<file path="config.mk">
export PLATFORM = asap7
export DESIGN_NAME = counter_sequencer_flat
export DESIGN_NICKNAME = d
export VERILOG_FILES = /design/src/rtl/counter_sequencer_pkg.sv /design/src/rtl/counter_sequencer_if.sv /design/src/rtl/counter_sequencer_counter.sv /design/src/rtl/counter_sequencer.sv /design/src/flat_wrapper.sv
export SDC_FILE = /design/constraint.sdc
export NUM_CORES = 1
export LEC_CHECK = 0
export BUFFER_PORTS_ARGS = -buffer_cell BUFx2_ASAP7_75t_R
export CORE_ASPECT_RATIO = 0.6
export CORE_MARGIN = 3
export CORE_UTILIZATION = 35
export CORNER = BC
export DETAILED_ROUTE_END_ITERATION = 8
export PLACE_DENSITY = 0.63
export SYNTH_ARGS = -nofsm -noshare
export SYNTH_HDL_FRONTEND = slang
export SYNTH_SLANG_ARGS = --single-unit
</file>
<file path="constraint.sdc">
# times in ps, capacitances in fF
create_clock -name clk -period 280 [get_ports clk]
set_clock_uncertainty 10 [all_clocks]
set_input_delay 56 -clock clk [delete_from_list [all_inputs] [get_ports clk]]
set_output_delay 56 -clock clk [all_outputs]
set_load 10 [all_outputs]
</file>
<file path="src/rtl/counter_sequencer_pkg.sv">
// Shared types and sizing for the counter sequencer.
// Imported by the interface, the counter and the sequencer top.
package counter_seq_pkg;

  localparam int COUNT_W    = 4;
  localparam int STEP_W_DEF = 8;
  localparam int RATE_W_DEF = 4;

  typedef enum logic [1:0] {
    IDLE,
    RUN,
    PAUSE,
    DONE
  } state_e;

endpackage

</file>
<file path="src/rtl/counter_sequencer_if.sv">
// Move-command handshake between the host and the sequencer.
// The host drives the master side; the sequencer takes the slave side.
interface counter_sequencer_if
  import counter_seq_pkg::*;
#(
  parameter int STEP_W = STEP_W_DEF,
  parameter int RATE_W = RATE_W_DEF
);

  logic              cmd_valid;
  logic              cmd_ready;
  logic              cmd_up;
  logic [STEP_W-1:0] cmd_steps;
  logic [RATE_W-1:0] cmd_rate;

  modport master (
    output cmd_valid,
    output cmd_up,
    output cmd_steps,
    output cmd_rate,
    input  cmd_ready
  );

  modport slave (
    input  cmd_valid,
    input  cmd_up,
    input  cmd_steps,
    input  cmd_rate,
    output cmd_ready
  );

endinterface

</file>
<file path="src/rtl/counter_sequencer_counter.sv">
// Modulo-16 up/down counter with enable and async active-high reset.
// wrap flags the enabled cycle whose step crosses the 15/0 boundary.
module counter_sequencer_counter
  import counter_seq_pkg::*;
(
  input  logic               clk,
  input  logic               reset,
  input  logic               enable,
  input  logic               up_down,
  output logic [COUNT_W-1:0] count,
  output logic               wrap
);

  localparam logic [COUNT_W-1:0] CNT_MAX = '1;

  logic [COUNT_W-1:0] count_q;
  logic [COUNT_W-1:0] count_d;

  always_comb begin
    count_d = count_q;
    wrap    = 1'b0;
    if (enable) begin
      if (up_down) begin
        count_d = count_q + COUNT_W'(1);
        wrap    = (count_q == CNT_MAX);
      end else begin
        count_d = count_q - COUNT_W'(1);
        wrap    = (count_q == '0);
      end
    end
  end

  always_ff @(posedge clk or posedge reset) begin
    if (reset) begin
      count_q <= '0;
    end else begin
      count_q <= count_d;
    end
  end

  assign count = count_q;

endmodule

</file>
<file path="src/rtl/counter_sequencer.sv">
// Runs one move command at a time: paces counter steps by the
// latched rate, honours pause/abort, and pulses done on termination.
module counter_sequencer
  import counter_seq_pkg::*;
#(
  parameter int STEP_W = STEP_W_DEF,
  parameter int RATE_W = RATE_W_DEF
)(
  input  logic               clk,
  input  logic               reset_n,
  counter_sequencer_if.slave cmd,
  input  logic               pause,
  input  logic               abort,
  output logic [COUNT_W-1:0] count,
  output logic               busy,
  output logic               done,
  output logic               aborted,
  output logic               wrap
);

  state_e            state_q, state_d;
  logic              dir_q, dir_d;
  logic [RATE_W-1:0] rate_q, rate_d;
  logic [RATE_W-1:0] presc_q, presc_d;
  logic [STEP_W-1:0] remaining_q, remaining_d;
  logic              aborted_q, aborted_d;

  logic step;
  logic last_step;

  assign last_step = step && (remaining_q == STEP_W'(1));

  always_ff @(posedge clk or negedge reset_n) begin
    if (!reset_n) begin
      state_q <= IDLE;
    end else begin
      state_q <= state_d;
    end
  end

  always_comb begin
    state_d = state_q;
    unique case (state_q)
      IDLE: begin
        if (cmd.cmd_valid) begin
          state_d = (cmd.cmd_steps == '0) ? DONE : RUN;
        end
      end
      RUN: begin
        if (abort) begin
          state_d = DONE;
        end else if (last_step) begin
          state_d = DONE;
        end else if (pause) begin
          state_d = PAUSE;
        end
      end
      PAUSE: begin
        if (abort) begin
          state_d = DONE;
        end else if (!pause) begin
          state_d = RUN;
        end
      end
      DONE:    state_d = IDLE;
      default: state_d = IDLE;
    endcase
  end

  always_comb begin
    cmd.cmd_ready = (state_q == IDLE);
    busy          = (state_q == RUN) || (state_q == PAUSE);
    done          = (state_q == DONE);
    aborted       = (state_q == DONE) && aborted_q;
    // abort wins over a step falling due in the same cycle
    step          = (state_q == RUN) && !abort
                    && (presc_q == rate_q);
  end

  always_comb begin
    dir_d       = dir_q;
    rate_d      = rate_q;
    presc_d     = presc_q;
    remaining_d = remaining_q;
    aborted_d   = aborted_q;
    unique case (state_q)
      IDLE: begin
        if (cmd.cmd_valid) begin
          dir_d       = cmd.cmd_up;
          rate_d      = cmd.cmd_rate;
          remaining_d = cmd.cmd_steps;
          presc_d     = '0;
          aborted_d   = 1'b0;
        end
      end
      RUN: begin
        if (abort) begin
          aborted_d = 1'b1;
        end else if (step) begin
          presc_d     = '0;
          remaining_d = remaining_q - STEP_W'(1);
        end else begin
          presc_d = presc_q + RATE_W'(1);
        end
      end
      PAUSE: begin
        if (abort) begin
          aborted_d = 1'b1;
        end
      end
      DONE:    aborted_d = 1'b0;
      default: aborted_d = 1'b0;
    endcase
  end

  always_ff @(posedge clk or negedge reset_n) begin
    if (!reset_n) begin
      dir_q       <= 1'b0;
      rate_q      <= '0;
      presc_q     <= '0;
      remaining_q <= '0;
      aborted_q   <= 1'b0;
    end else begin
      dir_q       <= dir_d;
      rate_q      <= rate_d;
      presc_q     <= presc_d;
      remaining_q <= remaining_d;
      aborted_q   <= aborted_d;
    end
  end

  counter_sequencer_counter u_counter (
    .clk     (clk),
    .reset   (~reset_n),
    .enable  (step),
    .up_down (dir_q),
    .count   (count),
    .wrap    (wrap)
  );

endmodule

</file>
<file path="src/flat_wrapper.sv">
// flat-port wrapper written by rule: the top's interface ports become plain ports
module counter_sequencer_flat import counter_seq_pkg::*;
#(
  parameter int STEP_W = STEP_W_DEF,
  parameter int RATE_W = RATE_W_DEF
)
  (clk, reset_n, pause, abort, count, busy, done, aborted, wrap, cmd_cmd_valid, cmd_cmd_up, cmd_cmd_steps, cmd_cmd_rate, cmd_cmd_ready);
  counter_sequencer_if #(.STEP_W(STEP_W), .RATE_W(RATE_W)) cmd_i ();
  input  logic clk;
  input  logic reset_n;
  input  logic pause;
  input  logic abort;
  output logic [COUNT_W-1:0] count;
  output logic busy;
  output logic done;
  output logic aborted;
  output logic wrap;
  input wire logic [$bits(cmd_i.cmd_valid)-1:0] cmd_cmd_valid;
  input wire logic [$bits(cmd_i.cmd_up)-1:0] cmd_cmd_up;
  input wire logic [$bits(cmd_i.cmd_steps)-1:0] cmd_cmd_steps;
  input wire logic [$bits(cmd_i.cmd_rate)-1:0] cmd_cmd_rate;
  output wire logic [$bits(cmd_i.cmd_ready)-1:0] cmd_cmd_ready;
  assign cmd_i.cmd_valid = cmd_cmd_valid;
  assign cmd_i.cmd_up = cmd_cmd_up;
  assign cmd_i.cmd_steps = cmd_cmd_steps;
  assign cmd_i.cmd_rate = cmd_cmd_rate;
  assign cmd_cmd_ready = cmd_i.cmd_ready;
  counter_sequencer #(.STEP_W(STEP_W), .RATE_W(RATE_W)) u_core (.clk(clk), .reset_n(reset_n), .cmd(cmd_i), .pause(pause), .abort(abort), .count(count), .busy(busy), .done(done), .aborted(aborted), .wrap(wrap));
endmodule
</file>
==> results of run 1 <==
-- power groups by stage --
stage | logic, W | clock network (W) | registers, W
final | 0.000499 | 0.0000601 | 0.000299
after global routing | 0.000523 | 0.0000645 | 0.000306
after CTS | 0.000501 | 0.0000614 | 0.000300
after detailed placement | 0.000485 | 0 | 0.000311
after global placement | 0.000484 | 0 | 0.000310
after floorplan | 0.000457 | 0 | 0.000283
-- worst reg2reg max path, stage delays in order (launching register included) --
cell and delay, ps:
DFFASRHQNx1 71, AND3x1 48, AO21x1 46, OA21x2 27, OA22x2 16
-- metal layers --
layer	track usage (%)	vias up
M1	-	641
M2	8.170	946
M3	4.724	101
M4	1.669	15
M5	0.9200	0
M6	0	0
M7	0	-
-- cell type report --
cell class,instances,share of cell area [%]
inverter,21,3.556
tap,44,4.814
tie,24,3.939
clock buffer,3,0.8206
sequential,24,34.14
clock inverter,1,0.2735
timing repair buffer,30,8.425
multi-input combinational,110,44.04
-- kinds of logic after synthesis --
logic type / Yosys count / synth area share, %
xor gates and xnor gates: 11 / 7.912
and+or+nand+nor: 52 / 21.60
other: 1 / 0.1946
DFF: 24 / 40.47
AOI/OAI and AO/OA: 47 / 22.70
buffers and inverters: 28 / 7.134
-- flip-flops by register name, summed over array words and instances (netlist names) --
signal                  flops
u_core.aborted_q            1
u_core.dir_q                1
u_core.presc_q              4
u_core.rate_q               4
u_core.remaining_q          8
u_core.state_q              2
u_core.u_counter.count      4
-- cells in the final DEF, fill, tap and decap left out, types with 3 or more instances in the layout --
master and count:
AND2x2 7, AND3x1 6, AND4x1 3, AO21x1 19, AO32x1 5, AOI21x1 4
BUFx2 29, BUFx3 4, DFFASRHQNx1 24, INVx1 20, NAND2x1 8, NOR2x1 10
OA211x2 4, OA21x2 3, OAI21x1 5, OR2x2 4, OR3x1 5, TIEHIx1 24
XNOR2x2 9
-- timing repair --
item	4_1_cts	5_1_grt
hold endpoints to repair	0	0
setup buffers	2	0
endpoints found under the setup margin	1	0
-- through the flow --
| step | setup WS [ps] | cells | util (%) | cell area (sq um) | total power (W) |
|---|---|---|---|---|---|
| 3_3_place_gp | 46.35 | 251 | 42.74 | 26.19 | 0.0007946 |
| 6_report | 8.258 | 257 | 43.50 | 26.65 | 0.0008583 |
| 5_1_grt | 2.096 | 257 | 43.50 | 26.65 | 0.0008936 |
| 4_1_cts | 9.138 | 257 | 43.50 | 26.65 | 0.0008627 |
| 2_1_floorplan | 63.18 | 186 | - | 23.49 | 0.0007393 |
| 3_5_place_dp | 45.23 | 251 | 42.74 | 26.19 | 0.0007964 |
-- worst paths after layout --
path,from,end,slack (ps)
setup / recovery,u_core.rate_q[1],wrap,8
hold / removal,reset_n,u_core.aborted_q,11
setup reg to reg,u_core.state_q[1],u_core.remaining_q[0],52
hold reg to reg,u_core.remaining_q[7],u_core.remaining_q[7],31
max in group asynchronous,reset_n,u_core.remaining_q[3],223
min in group clk,cmd_cmd_rate[1],u_core.rate_q[1],15
==> results.txt, run 1 <==
Status: complete, no violations
Die width: 16.35 um
Fin Hold WS: 10.87 ps
M3 wire len: 194 um
Sequential share of power: 34.9%
Clk network pwr share: 7.0%
Pint: 0.0004656 W
YS warnings: 1
Area of the multi-input gates: 11.74 sq um
Max_cap viols: 0
HPWL after DPL: 405.1 um
Vias: 1703
Worst-path cell with the longest stage delay: DFFASRHQNx1
Crit path required time: 214 ps
RSZ-0062 raised after global routing: no
Register Area: 9.098 sq um
Max Clk Rate: 3680 MHz
Most common cell in the netlist: DFFASRHQNx1
WP buf/inv: 1
Final Hold Fails: 0
Final setup violation count: 0
M4 WL: 59 um
Synthesized cell area: 22.48 sq um
Max Used Layer: M5
Worst setup SP type: flip-flop
Slew Viols, Final: 0
Post-Route WL: 510 um
P_sw: 0.0003927 W
Setup crit end kind: output pin
Top post-synthesis cells by area: DFFASRHQNx1 (40%), AO21x1 (7.4%), XNOR2x2 (6.4%), INVx1 (3.9%), NOR2x1 (3.9%)
Critical Path Fanout Max: 7
Final #Nets: 232
Core area: 61.27 sq um
Largest stage delay on the critical path: 53 ps
Instance count on the critical path: 4
CTS buffer count: 3
GRT Overall Usage: 3.143%
Slew @ Worst Pin: 90.03 ps
R2R depth: 4
Die height: 12.21 um
Clock Sinks: 24
Vias in the first global route: 1522
Share of cells above drive strength 1: 31.92%
Critical path cell sequence: XNOR2x2 -> AND4x2 -> OA211x2 -> BUFx2
RD Place Congestion: 0.5200
Crit path max-delay family: flip-flops
Post-synth ARST share: 100.0%
Setup TNS Final: 0 ps
First-pass GRT wire length: 812 um
Worst-skew pair later-pin latency: 39 ps
Cell variety after synth: 35
CTS tree: built
Largest net degree at the start of global routing: 25
Hold Buf Count CTS: 0
Top cells by count, synth: DFFASRHQNx1 (24), INVx1 (20), AO21x1 (19), NOR2x1 (10), XNOR2x2 (9)
H-tree depth: 1
Clock root buffer: BUFx2
Switching Fraction: 45.76%
Leak: 13.08 nW
Worst EP arrival: 206 ps
DR WL/cell: 1.984 um
CTS max path bufs: 2
Remaining antenna violation count: 0
Vias per cell: 6.626
Final period util: 97.05%
PD cells: 32200 mW/mm^2
Worst IR drop on VDD: 10.06 mV
FILL cells: 347
Area growth, synth to finish: 18.55%
Initial core utilization: 36.70%
Sequential share of the synthesized area: 40.47%
Slew HR: 71.87%
Number of remaining DRC errors: 0
Cts repair resizes: 0
ANT cells: 0
Yosys top cell area share: 40.47%
Cells after Synth: 163
Minimum clock period: 271.7 ps
Top FF cell, synth: DFFASRHQNx1
FP Rows: 22
Syn Area/Cell: 0.1379 sq um
Pre-Repair DR Iteration Count: 3
Clk slew on worst S/H paths: 35 ps
Combinational share of power: 58.1%
Worst hold path class: in -> async
WS Path Type: reg -> out
Iteration-0 DRC Markers: 40
Die ar.: 199.6 sq um
Synthesized flop and latch total: 24
Area leader, netlist: DFFASRHQNx1
Number of buffers added on ports: 26
Gr ovfl total: 0
Top Ports: 27
M2 Routed Length: 230 um
No activity file was read; power rests on OpenSTA's default activity.
==> run 2, diff against run 1 <==
--- a/config.mk
+++ b/config.mk
@@ -6,10 +6,10 @@
 export NUM_CORES = 1
 export LEC_CHECK = 0
 export BUFFER_PORTS_ARGS = -buffer_cell BUFx2_ASAP7_75t_R
-export CORE_ASPECT_RATIO = 0.6
 export CORE_MARGIN = 3
 export CORE_UTILIZATION = 35
 export CORNER = BC
+export CTS_BUF_LIST = BUFx8_ASAP7_75t_R
 export DETAILED_ROUTE_END_ITERATION = 8
 export PLACE_DENSITY = 0.63
 export SYNTH_ARGS = -nofsm -noshare
==> run 2 against run 1 <==
Net effect: critical endpoint unchanged; cell count is 4.3% higher; largest cell class unchanged; largest power group unchanged; sequential cell count did not move; highest routed layer unchanged; global-route usage is 0.20 points lower; clock power increased by 58%.
==> results.txt, run 2 (synthesis results as in run 1) <==
Post-Route WL: 479 um (-6.1%)
Final setup violation count: 0 (unchanged)
M2 GRT Util: 6.926% (-1.2 points)
Worst-skew pair later-pin latency: 36 ps (-3 ps)
Gr ovfl total: 0 (unchanged)
Largest net degree at the start of global routing: 25 (unchanged)
ANT cells: 0 (unchanged)
Crit path required time: 214 ps (about the same)
CTS tree: built
WS Path Type: reg -> out
Iteration-0 DRC Markers: 28 (-30%)
Register Area: 9.098 sq um (unchanged)
M4 usage in global routing: 1.006% (-0.66 points)
Clk slew on worst S/H paths: 16 ps (-19 ps)
FP Rows: 28 (+27%)
Biggest register: u_core.remaining_q
Minimum clock period: 274.4 ps (+2.691 ps)
Initial core utilization: 37.46% (+0.77 points)
M3 GRT Util: 4.852% (+0.13 points)
Die height: 14.01 um (+15%)
Max Clk Rate: 3644 MHz (-0.98%)
Share of cells above drive strength 1: 31.60% (-0.32 points)
Worst IR drop on VDD: 5.699 mV (-43%)
Largest register FFs: 8 (unchanged)
Leak: 13.33 nW (+1.9%)
Core area: 60.01 sq um (-2.0%)
Remaining antenna violation count: 0 (unchanged)
Area growth, synth to finish: 21.08%
Max_cap viols: 0 (unchanged)
Clock root buffer: BUFx8
Cell Area, Placed: 26.62 sq um (+1.7%)
FILL cells: 342 (-1.4%)
Vias in the first global route: 1515 (-0.46%)
First-pass GRT wire length: 738 um (-9.1%)
Critical Path Fanout Max: 7 (unchanged)
GR peak layer: M2
Slew Viols, Final: 0 (unchanged)
Area of the multi-input gates: 11.74 sq um (unchanged)
Number of buffers added on ports: 26 (unchanged)
Slew HR: 74.55% (+2.7 points)
Setup TNS Final: 0 ps (unchanged)
Clock Sinks: 24 (unchanged)
PD cells: 32500 mW/mm^2 (+0.92%)
Hold Buf Count CTS: 0 (unchanged)
DR WL/cell: 1.787 um (-9.9%)
Worst hold path class: in -> async
Commonest non-fill, non-tap cells in the layout: BUFx2 (26), DFFASRHQNx1 (24), TIEHIx1 (24), INVx1 (20), AO21x1 (19)
Vias per cell: 6.198 (-6.5%)
RD Place Congestion: 0.5259 (+1.1%)
RSZ-0062 raised after global routing: no
CTS max path bufs: 2 (unchanged)
Slew @ Worst Pin: 81.43 ps (-8.602 ps)
CTS buffer count: 3 (unchanged)
Post-CTS Setup Inserts: 0 (-2)
Final #Nets: 231 (-0.43%)
Commonest non-fill, non-tap cell in the layout: BUFx2
Cts repair resizes: 0 (unchanged)
Final Hold Fails: 0 (unchanged)
Top Ports: 27 (unchanged)
Pre-Repair DR Iteration Count: 4 (+1)
GRT Overall Usage: 2.942% (-0.20 points)
HPWL after DPL: 380.1 um (-6.2%)
Setup crit end kind: output pin
Vias: 1661 (-2.5%)
H-tree depth: 1 (unchanged)
Die width: 14.01 um (-14%)
Worst EP arrival: 208 ps (+3 ps)
Number of remaining DRC errors: 0 (unchanged)
Final period util: 98.01% (+0.96 points)
Die ar.: 196.4 sq um (-1.6%)
Fin area: 27.22 sq um (+2.1%)
Status: complete, no violations
Worst setup SP type: flip-flop
==> run 2: metal layers <==
metal | share of wire (%) | up-vias | routed length, um
M7 | 0 | - | 0
M2 | 43 | 938 | 206
M5 | 6.5 | 0 | 31
M6 | 0 | 0 | 0
M3 | 43 | 66 | 206
M1 | - | 639 | -
M4 | 7.3 | 18 | 35
==> run 2: critical path: stages (launching register included) <==
cell,delay (ps)
DFFASRHQNx1,56
XNOR2x2,27
AND4x2,37
OA211x2,24
BUFx2,26
==> run 2: worst paths after layout <==
path	start	to	slack [ps]	cells after the start
setup / recovery	u_core.presc_q[1]	wrap	6	4
setup reg to reg	u_core.state_q[0]	u_core.remaining_q[0]	51	6
hold reg to reg	u_core.remaining_q[7]	u_core.remaining_q[7]	32	1
hold / removal	reset_n	u_core.remaining_q[4]	20	1
min in group clk	cmd_cmd_rate[0]	u_core.rate_q[0]	21	2
max in group asynchronous	reset_n	u_core.presc_q[2]	221	1
==> run 2: layout make-up <==
cell class                      instances  share of cell area, %
Tie cell                               24                  3.856
Clock inverter                          1                 0.2678
Multi-Input combinational cell        110                  43.12
Sequential cell                        24                  33.42
Timing Repair Buffer                   29                  7.927
Clock buffer                            3                  1.928
Tap cell                               56                  5.999
Inverter                               21                  3.482
==> run 2: stage by stage <==
step	setup slack (ps)	instances	hold slack [ps]	power [W]	util, %
after floorplan	63.18	186	28.43	0.0007393	-
after global placement	47.25	264	31.85	0.0007939	44.36
after detailed placement	45.91	264	30.88	0.0007961	44.36
after CTS	6.436	268	21.91	0.0008912	45.36
after global routing	0.8065	268	20.05	0.0009187	45.36
final	5.567	268	20.46	0.0008847	45.36
==> run 2: report_power, final <==
part / internal, W / switching [W] / total (W)
Combinational: 0.000228 / 0.000254 / 0.000482
Clock: 0.0000507 / 0.0000444 / 0.0000951
Sequential: 0.000217 / 0.0000900 / 0.000307
Total: 0.000496 / 0.000389 / 0.000885
==> run 3, diff against run 2 <==
--- a/config.mk
+++ b/config.mk
@@ -6,7 +6,7 @@
 export NUM_CORES = 1
 export LEC_CHECK = 0
 export BUFFER_PORTS_ARGS = -buffer_cell BUFx2_ASAP7_75t_R
-export CORE_MARGIN = 3
+export CORE_ASPECT_RATIO = 0.5
 export CORE_UTILIZATION = 35
 export CORNER = BC
 export CTS_BUF_LIST = BUFx8_ASAP7_75t_R
==> run 3 against run 2 <==
Net effect: routed wire length is 13% lower; via count fell by 0.18%; register-to-register slack better by 4 ps; sequential power decreased by 3%; utilization fell by 0.93 points; clock power shrank 0.9%; critical endpoint unchanged; largest cell class unchanged.
==> results.txt, run 3 (synthesis results as in run 1) <==
Status: complete, no violations
Leak: 13.63 nW (+2.2%)
DR WL/cell: 1.635 um (-8.5%)
Worst setup startpoint: u_core.presc_q[1]
HPWL after DPL: 323.3 um (-15%)
M2 Routed Length: 174 um (-16%)
Worst hold path class: in -> async
Reg2reg setup slack: 54 ps (+4 ps)
Die height: 7.667 um (-45%)
Slew HR: 74.90% (+0.34 points)
Vias in the first global route: 1542 (+1.8%)
Top Ports: 27 (unchanged)
M4 WL: 27 um (-23%)
Non-Filler Instances: 255 (-4.9%)
P_sw: 0.0003911 W (+0.65%)
PD cells: 33300 mW/mm^2 (+2.5%)
Hold Buf Count CTS: 0 (unchanged)
RSZ-0062 raised after global routing: no
Die ar.: 102.2 sq um (-48%)
Slew @ Worst Pin: 80.33 ps (-1.096 ps)
Pint: 0.0005104 W (+2.9%)
Vias: 1658 (-0.18%)
FP Rows: 20 (-29%)
Max Clk Rate: 3670 MHz (+0.72%)
Cts repair resizes: 0 (unchanged)
Pre-Repair DR Iteration Count: 2 (-2)
Crit path max-delay family: flip-flops
CTS max path bufs: 2 (unchanged)
H-tree depth: 1 (unchanged)
WS Path Type: reg -> out
Initial core utilization: 36.89% (-0.57 points)
Biggest register: u_core.remaining_q
Combinational share of power: 56.6% (+2.1 points)
Placed Instances: 246 (-6.8%)
Critical Path Fanout Max: 7 (unchanged)
Minimum clock period: 272.5 ps (-1.958 ps)
Clk network pwr share: 10.4% (-0.4 points)
Commonest non-fill, non-tap cell in the layout: BUFx2
Clk slew on worst S/H paths: 13 ps (-3 ps)
Number of remaining DRC errors: 0 (unchanged)
R2R Path End: u_core.remaining_q[0]
M4 usage in global routing: 1.515% (+0.51 points)
Final #Nets: 234 (+1.3%)
Core area: 60.94 sq um (+1.6%)
CTS buffer count: 3 (unchanged)
Worst-skew pair later-pin latency: 36 ps (about the same)
ANT cells: 0 (unchanged)
Critical path cell sequence: XNOR2x2 -> AND4x2 -> OA211x2 -> BUFx2
RD Place Congestion: 0.5083 (-3.3%)
Largest register FFs: 8 (unchanged)
Final setup violation count: 0 (unchanged)
Post-CTS Setup Inserts: 0 (unchanged)
R2R depth: 5 (-1)
Clock Sinks: 24 (unchanged)
Final period util: 97.31% (-0.70 points)
Worst EP arrival: 206 ps (-2 ps)
Remaining antenna violation count: 0 (unchanged)
GRT Overall Usage: 5.108% (+2.2 points)
Iteration-0 DRC Markers: 35 (+25%)
Vias per cell: 6.502 (+4.9%)
Worst-path cell with the longest stage delay: DFFASRHQNx1
M3 wire len: 191 um (-7.3%)
Commonest non-fill, non-tap cells in the layout: BUFx2 (26), DFFASRHQNx1 (24), TIEHIx1 (24), INVx1 (20), AO21x1 (19)
Share of cells above drive strength 1: 32.56% (+0.95 points)
WP buf/inv: 1 (unchanged)
Die width: 13.33 um (-4.9%)
Max_cap viols: 0 (unchanged)
Setup TNS Final: 0 ps (unchanged)
Sequential share of power: 33.0% (-1.7 points)
Slew Viols, Final: 0 (unchanged)
GR peak layer: M2
Crit path required time: 214 ps (about the same)
Setup crit end kind: output pin
Post-Route WL: 417 um (-13%)
Largest net degree at the start of global routing: 25 (unchanged)
RR Startpoint: u_core.presc_q[1]
Area growth, synth to finish: 20.43%
Worst IR drop on VDD: 9.973 mV (+75%)
First-pass GRT wire length: 689 um (-6.6%)
Final Hold Fails: 0 (unchanged)
Gr ovfl total: 0 (unchanged)
Largest stage delay on the critical path: 57 ps (about the same)
Switching Fraction: 43.39% (-0.54 points)
CTS tree: built
M2 GRT Util: 11.49% (+4.6 points)
Number of buffers added on ports: 26 (unchanged)
Clock root buffer: BUFx8
M3 GRT Util: 10.07% (+5.2 points)
Worst setup SP type: flip-flop
-- run 3: changes by cell type in the layout (fill, tap and decap cells not counted), sizes merged --
| cell | previous run | this run |
|---|---|---|
| BUF | 32 | 35 |
-- run 3: how the worst max path moves through the flow --
stage	to	slack (ps)	depth (start not counted)
6_report	wrap	8	4
4_1_cts	wrap	1	4
2_1_floorplan	wrap	63	3
3_3_place_gp	wrap	30	5
5_1_grt	wrap	2	4
3_5_place_dp	wrap	28	5
-- run 3: layout make-up --
cell class	instances	area, sq um
fillers	322	33.87
clock buffers	3	0.5249
multi-input cells	110	11.74
clock inverters	1	0.07290
well taps	40	1.166
inverters	21	0.9477
repair buffers	32	2.479
flip-flops and latches	24	9.098
tie cells	24	1.050
-- run 3: metrics by stage --
| step | worst slack, ps | total power, W | area (sq um) | util [%] | hold WS [ps] |
|---|---|---|---|---|---|
| floorplan | 63.18 | 0.0007393 | 23.49 | - | 28.43 |
| global placement | 30.23 | 0.0007843 | 25.98 | 42.63 | 31.00 |
| detailed placement | 27.80 | 0.0007878 | 25.98 | 42.63 | 30.92 |
| CTS | 1.204 | 0.0008820 | 26.58 | 43.61 | 21.24 |
| global route | 2.059 | 0.0009315 | 27.08 | 44.43 | 21.18 |
| finish | 7.525 | 0.0009015 | 27.08 | 44.43 | 19.52 |
-- run 3: routing by layer --
| metal | part of all wire [%] | vias up |
|---|---|---|
| M1 | - | 644 |
| M2 | 42 | 917 |
| M3 | 46 | 74 |
| M4 | 6.5 | 23 |
| M5 | 5.5 | 0 |
| M6 | 0 | 0 |
| M7 | 0 | - |
-- run 3: power groups by stage --
stage               combinational (W)  sequential [W]   clock, W
finish                       0.000510        0.000297  0.0000942
global route                 0.000529        0.000303   0.000100
CTS                          0.000478        0.000308  0.0000962
detailed placement           0.000477        0.000311          0
global placement             0.000475        0.000310          0
floorplan                    0.000457        0.000283          0
